**config.mk**
```make
export PLATFORM = asap7
export DESIGN_NAME = fifo_write_arbiter
export DESIGN_NICKNAME = d
export VERILOG_FILES = /design/src/rtl/fifo_arb_pkg.sv /design/src/rtl/rr_pick.sv /design/src/rtl/fifo_write_arbiter.sv
export SDC_FILE = /design/constraint.sdc
export NUM_CORES = 1
export LEC_CHECK = 0
export BUFFER_PORTS_ARGS = -buffer_cell BUFx4_ASAP7_75t_R
export CAP_MARGIN = 10
export CELL_PAD_IN_SITES_DETAIL_PLACEMENT = 1
export CELL_PAD_IN_SITES_GLOBAL_PLACEMENT = 1
export CORE_UTILIZATION = 31
export CORNER = BC
export CTS_CLUSTER_DIAMETER = 30
export DETAILED_ROUTE_END_ITERATION = 8
export GPL_TIMING_DRIVEN = 0
export PLACE_DENSITY = 0.79
export SLEW_MARGIN = 15
export SYNTH_ARGS = -nofsm -noshare
export SYNTH_HDL_FRONTEND = slang
export SYNTH_HIERARCHICAL = 1
export SYNTH_MINIMUM_KEEP_SIZE = 0
export SYNTH_SLANG_ARGS = --single-unit
```
**constraint.sdc**
```tcl
# times in ps, capacitances in fF
create_clock -name clk -period 230 [get_ports clk]
set_input_delay 0 -clock clk [delete_from_list [all_inputs] [get_ports clk]]
set_output_delay 0 -clock clk [all_outputs]
set_load 1 [all_outputs]
```
**src/rtl/fifo_arb_pkg.sv**
```systemverilog
// ============================================================================
//  Module      : fifo_arb_pkg
//  Description : Shared types and sizing helpers for the FIFO write arbiter.
//  Revision    : 1.0 - initial release
// ============================================================================
`default_nettype none

package fifo_arb_pkg;

  typedef enum logic {
    IDLE  = 1'b0,
    BURST = 1'b1
  } arb_state_t;

  // Burst counter must be able to hold BURST_LEN-1.
  function automatic int arb_cnt_w(input int burst_len);
    return (burst_len < 2) ? 1 : $clog2(burst_len + 1);
  endfunction

endpackage

`default_nettype wire

```
**src/rtl/rr_pick.sv**
```systemverilog
// ============================================================================
//  Module      : rr_pick
//  Description : Combinational round-robin first-set finder starting at i_ptr.
//  Revision    : 1.0 - initial release
// ============================================================================
`default_nettype none

module rr_pick #(
  parameter int N  = 4,
  parameter int IW = (N > 1) ? $clog2(N) : 1
) (
  input  logic [N-1:0]  i_req,
  input  logic [IW-1:0] i_ptr,
  output logic [IW-1:0] o_idx,
  output logic          o_found
);

  logic [IW-1:0] w_cand;

  // Walk offsets from farthest to nearest so the nearest set bit wins.
  always_comb begin
    o_idx   = '0;
    o_found = 1'b0;
    w_cand  = '0;
    for (int k = N - 1; k >= 0; k--) begin
      w_cand = IW'((int'(i_ptr) + k) % N);
      if (i_req[w_cand]) begin
        o_idx   = w_cand;
        o_found = 1'b1;
      end
    end
  end

endmodule

`default_nettype wire

```
**src/rtl/fifo_write_arbiter.sv**
```systemverilog
// ============================================================================
//  Module      : fifo_write_arbiter
//  Description : Round-robin, burst-locked arbiter sharing one FIFO write port.
//                Optional per-requester word counters under FIFO_ARB_STATS_EN.
//  Revision    : 1.0 - initial release
// ============================================================================
`default_nettype none

module fifo_write_arbiter
  import fifo_arb_pkg::*;
#(
  parameter int NUM_REQ    = 4,
  parameter int DATA_WIDTH = 16,
  parameter int BURST_LEN  = 4
) (
  input  logic                          clk,
  input  logic                          rst,
  input  logic [NUM_REQ-1:0]            req_valid,
  input  logic [NUM_REQ*DATA_WIDTH-1:0] req_data,
  output logic [NUM_REQ-1:0]            req_ready,
  input  logic                          Full,
  output logic                          Write_EN,
  output logic [DATA_WIDTH-1:0]         write_data,
  output logic [$clog2(NUM_REQ)-1:0]    grant_id,
  output logic                          busy
`ifdef FIFO_ARB_STATS_EN
  ,
  output logic [NUM_REQ*16-1:0]         grant_cnt
`endif
);

  localparam int c_id_w  = $clog2(NUM_REQ);
  localparam int c_cnt_w = arb_cnt_w(BURST_LEN);
  localparam logic [c_cnt_w-1:0] c_last_beat = c_cnt_w'(BURST_LEN - 1);
  localparam logic [c_id_w-1:0]  c_max_id    = c_id_w'(NUM_REQ - 1);

  arb_state_t          r_state, w_state_nxt;
  logic [c_id_w-1:0]   r_owner, w_owner_nxt;
  logic [c_id_w-1:0]   r_rr_ptr, w_rr_ptr_nxt;
  logic [c_cnt_w-1:0]  r_burst_cnt, w_burst_cnt_nxt;
  logic [c_id_w-1:0]   w_pick_idx;
  logic [c_id_w-1:0]   w_owner_inc;
  logic                w_found;
  logic                w_owner_valid;
  logic                w_we;
  logic                w_burst_end;

  rr_pick #(
    .N  (NUM_REQ),
    .IW (c_id_w)
  ) u_rr_pick (
    .i_req   (req_valid),
    .i_ptr   (r_rr_ptr),
    .o_idx   (w_pick_idx),
    .o_found (w_found)
  );

  assign w_owner_valid = req_valid[r_owner];
  assign w_we          = (r_state == BURST) && w_owner_valid && !Full;
  // Full alone never ends a burst; only a dropped valid or the last beat does.
  assign w_burst_end   = (r_state == BURST) &&
                         (!w_owner_valid || (w_we && (r_burst_cnt == c_last_beat)));
  assign w_owner_inc   = (r_owner == c_max_id) ? '0 : r_owner + 1'b1;

  assign Write_EN   = w_we;
  assign write_data = req_data[int'(r_owner)*DATA_WIDTH +: DATA_WIDTH];
  assign grant_id   = r_owner;
  assign busy       = (r_state == BURST);

  always_comb begin
    req_ready = '0;
    if (w_we) begin
      req_ready[r_owner] = 1'b1;
    end
  end

  always_ff @(posedge clk or posedge rst) begin
    if (rst) begin
      r_state     <= IDLE;
      r_owner     <= '0;
      r_rr_ptr    <= '0;
      r_burst_cnt <= '0;
    end else begin
      r_state     <= w_state_nxt;
      r_owner     <= w_owner_nxt;
      r_rr_ptr    <= w_rr_ptr_nxt;
      r_burst_cnt <= w_burst_cnt_nxt;
    end
  end

  always_comb begin
    w_state_nxt     = r_state;
    w_owner_nxt     = r_owner;
    w_rr_ptr_nxt    = r_rr_ptr;
    w_burst_cnt_nxt = r_burst_cnt;
    case (r_state)
      IDLE: begin
        if (w_found) begin
          w_owner_nxt     = w_pick_idx;
          w_burst_cnt_nxt = '0;
          w_state_nxt     = BURST;
        end
      end
      BURST: begin
        if (w_we) begin
          w_burst_cnt_nxt = r_burst_cnt + 1'b1;
        end
        if (w_burst_end) begin
          w_rr_ptr_nxt = w_owner_inc;
          w_state_nxt  = IDLE;
        end
      end
      default: begin
        w_state_nxt = IDLE;
      end
    endcase
  end

`ifdef FIFO_ARB_STATS_EN
  generate
    for (genvar gi = 0; gi < NUM_REQ; gi++) begin : g_stats
      logic [15:0] r_word_cnt;

      always_ff @(posedge clk or posedge rst) begin
        if (rst) begin
          r_word_cnt <= '0;
        end else if (req_ready[gi] && (r_word_cnt != 16'hFFFF)) begin
          r_word_cnt <= r_word_cnt + 16'd1;
        end
      end

      assign grant_cnt[gi*16 +: 16] = r_word_cnt;
    end
  endgenerate
`endif

endmodule

`default_nettype wire

```
==> impl_metrics.prom, run 1 <==
# TYPE chip_impl_metric gauge
chip_impl_metric{name="route.m4.wl",unit="um"} 75
chip_impl_metric{name="floorplan.initialDensity",unit=""} 0.319
chip_impl_metric{name="r2r_cells",unit=""} 6
chip_impl_metric{name="num_vias",unit=""} 1959
chip_impl_metric{name="synth_warnings",unit=""} 33
chip_impl_metric{name="final-instance-count-excl-fill",unit=""} 344
chip_impl_metric{name="die_ar",unit="sq um"} 95.1
chip_impl_info{name="grt_setup_unrepaired",value="false"} 1
chip_impl_metric{name="power_density",unit="nW/um^2"} 33700
chip_impl_metric{name="reg2reg_setup_slack",unit="ps"} 48
chip_impl_metric{name="fin_nets",unit=""} 361
chip_impl_metric{name="weighted_congestion_reported_at_the_end_of_routability_driven_placement",unit=""} 0.541
chip_impl_metric{name="period_minus_slack",unit="ps"} 205
chip_impl_metric{name="cts_setup_buffers",unit=""} 0
chip_impl_metric{name="cap_viol_max_count",unit=""} 0
chip_impl_info{name="global_route.peak_usage_layer",value="M2"} 1
chip_impl_metric{name="multi_input_area",unit="sq um"} 13.9
chip_impl_metric{name="crit_fanout",unit=""} 10
chip_impl_metric{name="cts_repair_resize_count",unit=""} 0
chip_impl_info{name="worstSetupStartpointType",value="flip-flop"} 1
chip_impl_metric{name="overflow",unit=""} 0
chip_impl_metric{name="vias_per_cell",unit=""} 5.69
chip_impl_metric{name="grt_use_total",unit=""} 0.0784
chip_impl_metric{name="postCtsHoldBufs",unit=""} 2
chip_impl_metric{name="p_leak",unit="nW"} 20.3
chip_impl_metric{name="area_added_between_synthesis_and_finish",unit="%"} 63.9
chip_impl_metric{name="grt_util_m4",unit=""} 0.0506
chip_impl_info{name="worstReg2RegStart",value="grant_id[0]"} 1
chip_impl_metric{name="htreeDepth",unit=""} 1
chip_impl_metric{name="antenna_cells",unit=""} 0
chip_impl_metric{name="netlist_cell_types",unit=""} 25
chip_impl_metric{name="clk-insertion-delay-late",unit="ps"} 28
chip_impl_metric{name="fillers",unit=""} 481
chip_impl_metric{name="synth_cells",unit=""} 182
chip_impl_metric{name="fp-row-count",unit=""} 28
chip_impl_metric{name="drt-initial-drc-count",unit=""} 35
chip_impl_metric{name="irDropWorstVdd",unit="uV"} 5540
chip_impl_metric{name="power",unit="mW"} 1.03
chip_impl_metric{name="numPortBuffers",unit=""} 94
chip_impl_metric{name="seq_cells_post_synth",unit=""} 8
chip_impl_metric{name="die_x",unit="um"} 9.75
chip_impl_metric{name="slew_violations",unit=""} 0
chip_impl_metric{name="routed_wire_length",unit="um"} 591
chip_impl_metric{name="core-area",unit="sq um"} 58.4
chip_impl_metric{name="worst-slew-pin-transition",unit="ps"} 60.2
chip_impl_metric{name="i_o_pin_total",unit=""} 95
chip_impl_metric{name="cts_max_path_buffers",unit=""} 2
chip_impl_info{name="critPathSlowestCell",value="DFFASRHQNx1"} 1
chip_impl_metric{name="first_pass_grt_wire_length",unit="um"} 965
chip_impl_metric{name="avgSynthCellArea",unit="sq um"} 0.102
chip_impl_metric{name="grt_start_max_net_pins",unit=""} 11
chip_impl_metric{name="numCtsBuffers",unit=""} 3
chip_impl_metric{name="cts_clock_pin_slew_for_the_worst_setup_and_hold_paths",unit="ps"} 12
chip_impl_metric{name="seq_area_frac_synth",unit=""} 0.163
chip_impl_info{name="crit_path_cell_trace",value="BUFx6f, BUFx2, AND2x2, AO21x1, OR2x2, OA21x2, BUFx4"} 1
chip_impl_metric{name="clock-skew-final",unit="ps"} 1.49
chip_impl_metric{name="die_h",unit="um"} 9.75
chip_impl_info{name="criticalPathCategory",value="reg -> out"} 1
chip_impl_metric{name="worst_ep_required_time",unit="ps"} 230
chip_impl_metric{name="m2_length",unit="um"} 229
chip_impl_metric{name="final_critical_path_share_of_the_clock_period",unit=""} 0.891
chip_impl_metric{name="finalHoldViolations",unit=""} 0
chip_impl_info{name="tritoncts_clock_tree",value="done"} 1
chip_impl_info{name="clock-root-buffer",value="BUFx2"} 1
chip_impl_metric{name="final.setup.tns",unit="ps"} 0
chip_impl_metric{name="critical_path_at",unit="ps"} 205
chip_impl_metric{name="grt_util_m2",unit=""} 0.158
chip_impl_metric{name="first_global_vias",unit=""} 2031
chip_impl_metric{name="grt.m3_usage",unit=""} 0.139
chip_impl_metric{name="setup_viol",unit=""} 0
chip_impl_info{name="worst_reg2reg_endpoint",value="r_burst_cnt[2]"} 1
chip_impl_metric{name="drc",unit=""} 0
chip_impl_metric{name="layout.area.seq",unit="sq um"} 3.03
chip_impl_metric{name="numPlacedInstances",unit=""} 339
chip_impl_metric{name="drtPass1Iterations",unit=""} 4
chip_impl_metric{name="m3WireLength",unit="um"} 243
chip_impl_metric{name="slowest_delay",unit="ps"} 50
chip_impl_metric{name="antenna_violating_nets_post_route",unit=""} 0
chip_impl_info{name="critical_path.endpoint_type",value="primary output"} 1
chip_impl_metric{name="maxClockFrequency",unit="GHz"} 4.88
chip_impl_metric{name="post-dp-hpwl",unit="um"} 501
chip_impl_metric{name="post_route_cells_drive_above_1_share",unit=""} 0.663
chip_impl_info{name="hp-class",value="in -> async"} 1
chip_impl_metric{name="relSlewSlack",unit=""} 0.812
chip_impl_metric{name="mappedNetlistArea",unit="sq um"} 18.6
chip_impl_metric{name="wl_per_cell",unit="um"} 1.72
chip_impl_metric{name="cts_num_sinks",unit=""} 8
chip_impl_info{name="run_status",value="complete, no violations"} 1
## layout make-up
cell class,count,area share
inverters,12,0.0181
well taps,56,0.0535
repair buffers,96,0.319
tie cells,8,0.0115
flip-flops and latches,8,0.0993
plain buffers,13,0.0349
clock buffers,3,0.00716
multi-input cells,148,0.457
## sequential cells by signal (all words and copies together), names as in the netlist
name	flops
r_burst_cnt	3
grant_id	2
r_rr_ptr	2
busy	1
## critical path, delay by kind of cell (launching register included)
family | cells | cell delay [ps]
flip-flops | 1 | 50
AO/OA/AOI/OAI | 2 | 27
buffers and inverters | 3 | 61
AND/OR/NAND/NOR | 2 | 35
## where the power goes
part	internal (mW)	switching, mW	leakage (nW)	total [mW]
clock network	0.0175	0.0182	0.130	0.0356
logic	0.543	0.348	19.2	0.891
registers	0.0817	0.0195	0.921	0.101
## layout by cell type, fill, tap and decap left out, drive strengths merged
master and count:
BUF 112, AO21 37, AND2 35, OA21 21, OR2 17, INV 12, AND3 9, DFFASRHQN 8
TIEHI 8, NAND2 7, OR3 4, AOI21 3, OR4 3, NOR2 2, NOR3 2, OAI22 2
OA211 2, XOR2 1, OAI21 1, AND4 1, OA22 1
## synthesized netlist by cell type, drive strengths merged
library cell	number	share of area
NOR3	2	0.017
OAI22	2	0.016
NOR2	2	0.0094
OR3	4	0.019
OA21	21	0.12
AND4	1	0.0055
XOR2	1	0.0086
NAND2	7	0.033
AND3	9	0.042
TIEHI	1	0.0023
AOI21	3	0.019
OA22	1	0.0078
AO21	37	0.17
AND2	35	0.17
OA211	2	0.013
OAI21	1	0.0063
OR2	17	0.080
OR4	3	0.016
BUF	13	0.057
DFFASRHQN	8	0.16
INV	12	0.030
## worst max-delay path by stage
stage,startpoint,slack [ps],to
after floorplan,grant_id[0],61,r_burst_cnt[0]
after global placement,grant_id[0],53,r_burst_cnt[2]
after detailed placement,grant_id[0],52,r_burst_cnt[0]
after CTS,grant_id[0],25,write_data[10]
after global routing,grant_id[0],18,write_data[11]
final,grant_id[0],25,write_data[10]
## cells by family (layout without fill, tap and decap cells)
group / Yosys count / count (layout) / share of synthesized area
and+or+nand+nor: 80 / 80 / 0.390
DFF: 8 / 8 / 0.163
AOI/OAI and AO/OA: 67 / 67 / 0.350
other: 1 / 8 / 0.00235
xor gates and xnor gates: 1 / 1 / 0.00861
buffers and inverters: 25 / 124 / 0.0869
## routing by layer
metal | vias up | part of all wire
M1 | 819 | -
M2 | 963 | 0.39
M3 | 132 | 0.41
M4 | 45 | 0.13
M5 | 0 | 0.073
M6 | 0 | 0
M7 | - | 0
## through the flow
step	cell area [sq um]	hold slack [ps]	utilization	setup WS [ps]
after floorplan	18.9	-2.73	-	61.2
after global placement	30.2	16.0	0.517	52.8
after detailed placement	30.2	16.6	0.517	52.1
after CTS	30.5	10.5	0.523	24.5
after global routing	30.5	10.7	0.523	17.9
final	30.5	11.3	0.523	25.1
(Power assumes the default switching activity.)
==> run 2, diff against run 1 <==
--- a/config.mk
+++ b/config.mk
@@ -8,13 +8,14 @@
 export BUFFER_PORTS_ARGS = -buffer_cell BUFx4_ASAP7_75t_R
 export CAP_MARGIN = 10
 export CELL_PAD_IN_SITES_DETAIL_PLACEMENT = 1
-export CELL_PAD_IN_SITES_GLOBAL_PLACEMENT = 1
-export CORE_UTILIZATION = 31
+export CELL_PAD_IN_SITES_GLOBAL_PLACEMENT = 2
+export CORE_UTILIZATION = 23
 export CORNER = BC
 export CTS_CLUSTER_DIAMETER = 30
 export DETAILED_ROUTE_END_ITERATION = 8
 export GPL_TIMING_DRIVEN = 0
-export PLACE_DENSITY = 0.79
+export PLACE_DENSITY = 0.77
+export RECOVER_POWER = 50
 export SLEW_MARGIN = 15
 export SYNTH_ARGS = -nofsm -noshare
 export SYNTH_HDL_FRONTEND = slang
==> run 2 against run 1 <==
Compared with the run above: sequential power hardly changed; clock power up 1%; maximum frequency is 3.0% lower; first-iteration DRC count fell by 17%; setup slack worse by 6.3 ps; register-to-register slack got worse by 10 ps; critical path type unchanged; largest cell class unchanged.
==> impl_metrics.prom, run 2 (synthesized netlist as in run 1, its figures left out) <==
# TYPE chip_impl_metric gauge
chip_impl_info{name="run_status",value="complete, no violations"} 1
chip_impl_metric{name="power.internal",unit="mW"} 0.635
chip_impl_metric{name="htreeDepth",unit=""} 1
chip_impl_metric{name="fillers",unit=""} 540
chip_impl_info{name="worstSetupStartpointType",value="flip-flop"} 1
chip_impl_metric{name="cts_max_path_buffers",unit=""} 2
chip_impl_metric{name="vias_per_cell",unit=""} 5.43
chip_impl_metric{name="die_ar",unit="sq um"} 121
chip_impl_metric{name="crit_fanout",unit=""} 10
chip_impl_metric{name="power_switching_share",unit=""} 0.375
chip_impl_metric{name="antenna_violating_nets_post_route",unit=""} 0
chip_impl_metric{name="die_h",unit="um"} 11
chip_impl_metric{name="dp_worst_setup_slack",unit="ps"} 48.6
chip_impl_info{name="criticalPathCategory",value="reg -> out"} 1
chip_impl_info{name="final_common_cell",value="BUFx4"} 1
chip_impl_metric{name="r2r_cells",unit=""} 6
chip_impl_metric{name="overflow",unit=""} 0
chip_impl_metric{name="numPortBuffers",unit=""} 94
chip_impl_metric{name="worst_ep_required_time",unit="ps"} 230
chip_impl_metric{name="m2_length",unit="um"} 258
chip_impl_metric{name="fp-row-count",unit=""} 33
chip_impl_metric{name="first_global_vias",unit=""} 2093
chip_impl_metric{name="p_leak",unit="nW"} 20.1
chip_impl_metric{name="p_sw",unit="mW"} 0.381
chip_impl_metric{name="critical_path_at",unit="ps"} 211
chip_impl_metric{name="setup_viol",unit=""} 0
chip_impl_info{name="clock-root-buffer",value="BUFx2"} 1
chip_impl_metric{name="post_route_cells_drive_above_1_share",unit=""} 0.663
chip_impl_metric{name="cts_num_sinks",unit=""} 8
chip_impl_metric{name="final_critical_path_share_of_the_clock_period",unit=""} 0.918
chip_impl_metric{name="final.setup.tns",unit="ps"} 0
chip_impl_info{name="grt_setup_unrepaired",value="false"} 1
chip_impl_metric{name="core-area",unit="sq um"} 79.9
chip_impl_metric{name="grt_start_max_net_pins",unit=""} 11
chip_impl_metric{name="drtPass1Iterations",unit=""} 2
chip_impl_metric{name="floorplan.initialDensity",unit=""} 0.233
chip_impl_info{name="final_cell_mix",value="BUFx4, AO21x1, AND2x2"} 1
chip_impl_metric{name="period_minus_slack",unit="ps"} 211
chip_impl_metric{name="die_x",unit="um"} 11
chip_impl_metric{name="clock-skew-final",unit="ps"} 1.75
chip_impl_metric{name="relSlewSlack",unit=""} 0.806
chip_impl_metric{name="setup_slack",unit="ps"} 18.8
chip_impl_metric{name="post-dp-hpwl",unit="um"} 515
chip_impl_info{name="critical_path.endpoint_type",value="primary output"} 1
chip_impl_metric{name="power_density",unit="nW/um^2"} 33100
chip_impl_info{name="worst_reg2reg_endpoint",value="r_burst_cnt[0]"} 1
chip_impl_metric{name="share_comb_of_total_power",unit=""} 0.866
chip_impl_metric{name="postLayoutCoreUtil",unit=""} 0.384
chip_impl_metric{name="m3WireLength",unit="um"} 239
chip_impl_metric{name="antenna_cells",unit=""} 0
chip_impl_info{name="largest_register",value="r_burst_cnt"} 1
chip_impl_metric{name="worst-slew-pin-transition",unit="ps"} 62.1
chip_impl_metric{name="weighted_congestion_reported_at_the_end_of_routability_driven_placement",unit=""} 0.537
chip_impl_metric{name="finalHoldViolations",unit=""} 0
chip_impl_metric{name="power.clock.fraction",unit=""} 0.035
chip_impl_metric{name="irDropWorstVdd",unit="uV"} 4590
chip_impl_metric{name="first_pass_grt_wire_length",unit="um"} 995
chip_impl_metric{name="num_vias",unit=""} 1922
chip_impl_metric{name="cts_clock_pin_slew_for_the_worst_setup_and_hold_paths",unit="ps"} 12
chip_impl_metric{name="numCtsBuffers",unit=""} 3
chip_impl_info{name="hp-class",value="in -> async"} 1
chip_impl_metric{name="cts_setup_buffers",unit=""} 0
chip_impl_metric{name="i_o_pin_total",unit=""} 95
chip_impl_metric{name="sequentialPowerShare",unit=""} 0.099
chip_impl_metric{name="postCtsHoldBufs",unit=""} 2
chip_impl_metric{name="reg2reg_setup_slack",unit="ps"} 38
chip_impl_metric{name="grt_use_total",unit=""} 0.0630
chip_impl_metric{name="wl_per_cell",unit="um"} 1.74
chip_impl_metric{name="finalHoldWorstSlack",unit="ps"} 10.4
chip_impl_info{name="worstReg2RegStart",value="grant_id[0]"} 1
chip_impl_metric{name="route.m4.wl",unit="um"} 63
chip_impl_info{name="top_layer_used",value="M5"} 1
chip_impl_metric{name="drc",unit=""} 0
chip_impl_metric{name="slew_violations",unit=""} 0
chip_impl_metric{name="drt-initial-drc-count",unit=""} 29
chip_impl_info{name="tritoncts_clock_tree",value="done"} 1
chip_impl_metric{name="area_added_between_synthesis_and_finish",unit="%"} 64.8
chip_impl_metric{name="cts_repair_resize_count",unit=""} 0
chip_impl_metric{name="maxClockFrequency",unit="GHz"} 4.74
chip_impl_metric{name="routed_wire_length",unit="um"} 615
chip_impl_metric{name="clk-insertion-delay-late",unit="ps"} 28
chip_impl_metric{name="fin_nets",unit=""} 361
chip_impl_metric{name="cap_viol_max_count",unit=""} 0
chip_impl_metric{name="largest_reg_flops",unit=""} 3
==> run 2: how the worst max path moves through the flow <==
stage / start / to / depth (start not counted)
finish: grant_id[0] / write_data[5] / 7
global route: grant_id[0] / write_data[13] / 7
CTS: grant_id[0] / write_data[13] / 7
detailed placement: grant_id[0] / r_burst_cnt[0] / 6
global placement: grant_id[0] / r_burst_cnt[0] / 6
floorplan: grant_id[0] / r_burst_cnt[0] / 6
==> run 2: cell type report <==
cell class,count,area (sq um),area share
tie cells,8,0.350,0.0114
multi-input cells,148,13.9,0.454
flip-flops and latches,8,3.03,0.0988
well taps,66,1.92,0.0627
repair buffers,96,9.74,0.317
inverters,12,0.554,0.0180
clock buffers,3,0.219,0.00712
plain buffers,13,0.948,0.0309
==> run 2: through the flow <==
stage                     instances  area, sq um  power, mW
after floorplan                 189         18.9      0.729
after global placement          349         30.5      0.998
after detailed placement        349         30.5       1.00
after CTS                       354         30.8       1.04
after global routing            354         30.7       1.07
final                           354         30.7       1.02
==> run 2: per-layer routing <==
| metal | vias up | global-route usage |
|---|---|---|
| M4 | 49 | 0.0301 |
| M7 | - | 0 |
| M1 | 819 | - |
| M5 | 0 | 0.0354 |
| M6 | 0 | 0 |
| M2 | 938 | 0.139 |
| M3 | 116 | 0.107 |
==> run 2: critical path, stage by stage (launching register included) <==
cell and delay (ps):
DFFASRHQNx1 48, BUFx2 28, BUFx2 26, AND2x2 19
AO21x1 15, OR2x2 16, OA21x2 12, BUFx4 18
==> run 2: power by group through the flow <==
stage	sequential (mW)	clock [mW]	combinational (mW)
CTS	0.101	0.0367	0.901
floorplan	0.100	0	0.629
global route	0.102	0.0394	0.924
detailed placement	0.103	0	0.899
global placement	0.102	0	0.896
finish	0.100	0.0360	0.879
==> run 3, diff against run 2 <==
--- a/config.mk
+++ b/config.mk
@@ -5,14 +5,14 @@
 export SDC_FILE = /design/constraint.sdc
 export NUM_CORES = 1
 export LEC_CHECK = 0
-export BUFFER_PORTS_ARGS = -buffer_cell BUFx4_ASAP7_75t_R
 export CAP_MARGIN = 10
 export CELL_PAD_IN_SITES_DETAIL_PLACEMENT = 1
 export CELL_PAD_IN_SITES_GLOBAL_PLACEMENT = 2
-export CORE_UTILIZATION = 23
+export CORE_UTILIZATION = 33
 export CORNER = BC
 export CTS_CLUSTER_DIAMETER = 30
 export DETAILED_ROUTE_END_ITERATION = 8
+export DONT_BUFFER_PORTS = 1
 export GPL_TIMING_DRIVEN = 0
 export PLACE_DENSITY = 0.77
 export RECOVER_POWER = 50
==> run 3 against run 2 <==
Compared with the run above: cell count down 29%; core utilization up 0.58 points; cell area fell by 31%; first-iteration DRC count shrank 79%; largest power group unchanged; combinational power down 22%; sequential share of layout area grew 4.4 points; clock power fell by 2%; via count is 15% lower; clock-buffer cell count stayed put; worst hold slack worse by 7.8 ps; maximum frequency grew 9.3%.
==> impl_metrics.prom, run 3 (synthesized netlist as in run 1, its figures left out) <==
# TYPE chip_impl_metric gauge
chip_impl_metric{name="wl_per_cell",unit="um"} 2.08
chip_impl_metric{name="clk-insertion-delay-late",unit="ps"} 28
chip_impl_metric{name="sequentialPowerShare",unit=""} 0.123
chip_impl_info{name="critical_path.endpoint_type",value="primary output"} 1
chip_impl_metric{name="layout.cell_area.non_filler",unit="sq um"} 21.2
chip_impl_info{name="tritoncts_clock_tree",value="done"} 1
chip_impl_metric{name="grt_use_total",unit=""} 0.0713
chip_impl_metric{name="p_sw",unit="mW"} 0.351
chip_impl_metric{name="power_switching_share",unit=""} 0.427
chip_impl_info{name="largest_register",value="r_burst_cnt"} 1
chip_impl_metric{name="setup_slack",unit="ps"} 36.7
chip_impl_metric{name="irDropWorstVdd",unit="uV"} 5320
chip_impl_metric{name="r2r_cells",unit=""} 6
chip_impl_metric{name="weighted_congestion_reported_at_the_end_of_routability_driven_placement",unit=""} 0.529
chip_impl_info{name="run_status",value="complete, no violations"} 1
chip_impl_metric{name="cap_viol_max_count",unit=""} 0
chip_impl_metric{name="cts_num_sinks",unit=""} 8
chip_impl_metric{name="die_h",unit="um"} 9.51
chip_impl_metric{name="final_critical_path_share_of_the_clock_period",unit=""} 0.840
chip_impl_metric{name="cts_clock_pin_slew_for_the_worst_setup_and_hold_paths",unit="ps"} 11
chip_impl_metric{name="fillers",unit=""} 381
chip_impl_info{name="worstSetupStartpointType",value="flip-flop"} 1
chip_impl_metric{name="post_route_cells_drive_above_1_share",unit=""} 0.513
chip_impl_metric{name="numCtsBuffers",unit=""} 3
chip_impl_metric{name="power_density",unit="nW/um^2"} 38800
chip_impl_metric{name="finalHoldWorstSlack",unit="ps"} 2.58
chip_impl_metric{name="p_leak",unit="nW"} 13.2
chip_impl_metric{name="worst-slew-pin-transition",unit="ps"} 62.6
chip_impl_metric{name="clock-skew-final",unit="ps"} 1.15
chip_impl_metric{name="num_vias",unit=""} 1632
chip_impl_metric{name="power.clock.fraction",unit=""} 0.043
chip_impl_metric{name="floorplan.initialDensity",unit=""} 0.343
chip_impl_metric{name="die_ar",unit="sq um"} 90.5
chip_impl_metric{name="final.setup.tns",unit="ps"} 0
chip_impl_info{name="clock-root-buffer",value="BUFx2"} 1
chip_impl_info{name="hp-class",value="in -> reg"} 1
chip_impl_metric{name="min_delay_path_depth",unit=""} 3
chip_impl_info{name="worstReg2RegStart",value="grant_id[0]"} 1
chip_impl_metric{name="cts_setup_buffers",unit=""} 0
chip_impl_metric{name="overflow",unit=""} 0
chip_impl_metric{name="period_minus_slack",unit="ps"} 193
chip_impl_metric{name="critical_path_at",unit="ps"} 193
chip_impl_metric{name="antenna_violating_nets_post_route",unit=""} 0
chip_impl_info{name="final_cell_mix",value="AO21x1, AND2x2, BUFx2"} 1
chip_impl_metric{name="area_added_between_synthesis_and_finish",unit="%"} 13.8
chip_impl_metric{name="i_o_pin_total",unit=""} 95
chip_impl_metric{name="largest_reg_flops",unit=""} 3
chip_impl_metric{name="drt-initial-drc-count",unit=""} 6
chip_impl_metric{name="slowest_delay",unit="ps"} 50
chip_impl_metric{name="worst_ep_required_time",unit="ps"} 230
chip_impl_metric{name="post-dp-hpwl",unit="um"} 455
chip_impl_metric{name="core-area",unit="sq um"} 54.3
chip_impl_metric{name="relSlewSlack",unit=""} 0.804
chip_impl_info{name="crit_path_cell_trace",value="INVx2, BUFx2, AOI21x1, OAI22x1, AND3x1"} 1
chip_impl_info{name="min_from",value="req_valid[3]"} 1
chip_impl_metric{name="fp-row-count",unit=""} 27
chip_impl_metric{name="numPortBuffers",unit=""} 0
chip_impl_metric{name="power.internal",unit="mW"} 0.471
chip_impl_info{name="critPathSlowestCell",value="DFFASRHQNx1"} 1
chip_impl_metric{name="drc",unit=""} 0
chip_impl_metric{name="setup_viol",unit=""} 0
chip_impl_metric{name="fin_nets",unit=""} 272
chip_impl_metric{name="routed_wire_length",unit="um"} 525
chip_impl_metric{name="finalHoldViolations",unit=""} 0
chip_impl_info{name="crit_start",value="grant_id[0]"} 1
chip_impl_metric{name="first_global_vias",unit=""} 1804
chip_impl_metric{name="numPlacedInstances",unit=""} 243
chip_impl_metric{name="drtPass1Iterations",unit=""} 2
chip_impl_metric{name="antenna_cells",unit=""} 0
chip_impl_info{name="final_common_cell",value="AO21x1"} 1
chip_impl_metric{name="slew_violations",unit=""} 0
chip_impl_metric{name="crit_fanout",unit=""} 10
chip_impl_metric{name="share_comb_of_total_power",unit=""} 0.834
chip_impl_metric{name="grt_start_max_net_pins",unit=""} 11
chip_impl_metric{name="dp_worst_setup_slack",unit="ps"} 47.8
chip_impl_metric{name="cts_max_path_buffers",unit=""} 2
chip_impl_info{name="grt_setup_unrepaired",value="false"} 1
chip_impl_metric{name="vias_per_cell",unit=""} 6.45
chip_impl_metric{name="final-instance-count-excl-fill",unit=""} 253
chip_impl_metric{name="maxClockFrequency",unit="GHz"} 5.17
chip_impl_info{name="criticalPathCategory",value="reg -> out"} 1
chip_impl_metric{name="first_pass_grt_wire_length",unit="um"} 814
chip_impl_metric{name="htreeDepth",unit=""} 1
chip_impl_metric{name="die_x",unit="um"} 9.51
chip_impl_metric{name="placement_stage_cell_area",unit="sq um"} 20.5
run 3: repair_timing:
action	4_1_cts	5_1_grt
resized for setup	0	0
hold buffers	7	0
endpoints found under the hold margin	10	0
setup endpoints to repair	0	0
run 3: cell type report:
type | instances | area, sq um | area share
tap | 54 | 1.57 | 0.0743
inverter | 12 | 0.554 | 0.0261
buffer | 13 | 1.02 | 0.0481
multi-input combinational | 148 | 13.9 | 0.657
sequential | 8 | 3.03 | 0.143
timing repair buffer | 7 | 0.510 | 0.0241
clock buffer | 3 | 0.219 | 0.0103
tie | 8 | 0.350 | 0.0165
run 3: critical path, delay by kind of cell (launching register included):
| kind | cells | cell delay [ps] |
|---|---|---|
| AND/OR/NAND/NOR | 1 | 25 |
| AO/OA/AOI/OAI | 2 | 53 |
| buffers and inverters | 2 | 35 |
| flip-flops | 1 | 50 |
run 3: worst paths after layout:
| check | endpoint | slack, ps |
|---|---|---|
| max in group asynchronous | grant_id[1] | 207 |
| hold reg to reg | r_burst_cnt[2] | 43 |
| min in group asynchronous | r_burst_cnt[1] | 10 |
| setup reg to reg | r_burst_cnt[1] | 38 |
| hold / removal | grant_id[1] | 3 |
| setup / recovery | req_ready[0] | 37 |
run 3: routing by layer:
layer / vias to the layer above / routed length (um) / GRT usage / part of all wire
M3: 119 / 237 / 0.142 / 0.45
M4: 53 / 65 / 0.0367 / 0.12
M7: - / 0 / 0 / 0
M2: 819 / 174 / 0.130 / 0.33
M5: 0 / 47 / 0.0417 / 0.090
M6: 0 / 0 / 0 / 0
M1: 641 / - / - / -
run 3: power by group through the flow:
| stage | combinational [mW] | clock, mW | sequential (mW) |
|---|---|---|---|
| final | 0.685 | 0.0354 | 0.101 |
| after floorplan | 0.629 | 0 | 0.100 |
| after detailed placement | 0.690 | 0 | 0.103 |
| after global routing | 0.716 | 0.0380 | 0.103 |
| after global placement | 0.681 | 0 | 0.102 |
| after CTS | 0.694 | 0.0366 | 0.101 |
run 3: through the flow:
stage / util / power (mW)
floorplan: - / 0.729
global placement: 0.378 / 0.783
detailed placement: 0.378 / 0.792
CTS: 0.391 / 0.832
global route: 0.390 / 0.857
finish: 0.390 / 0.822
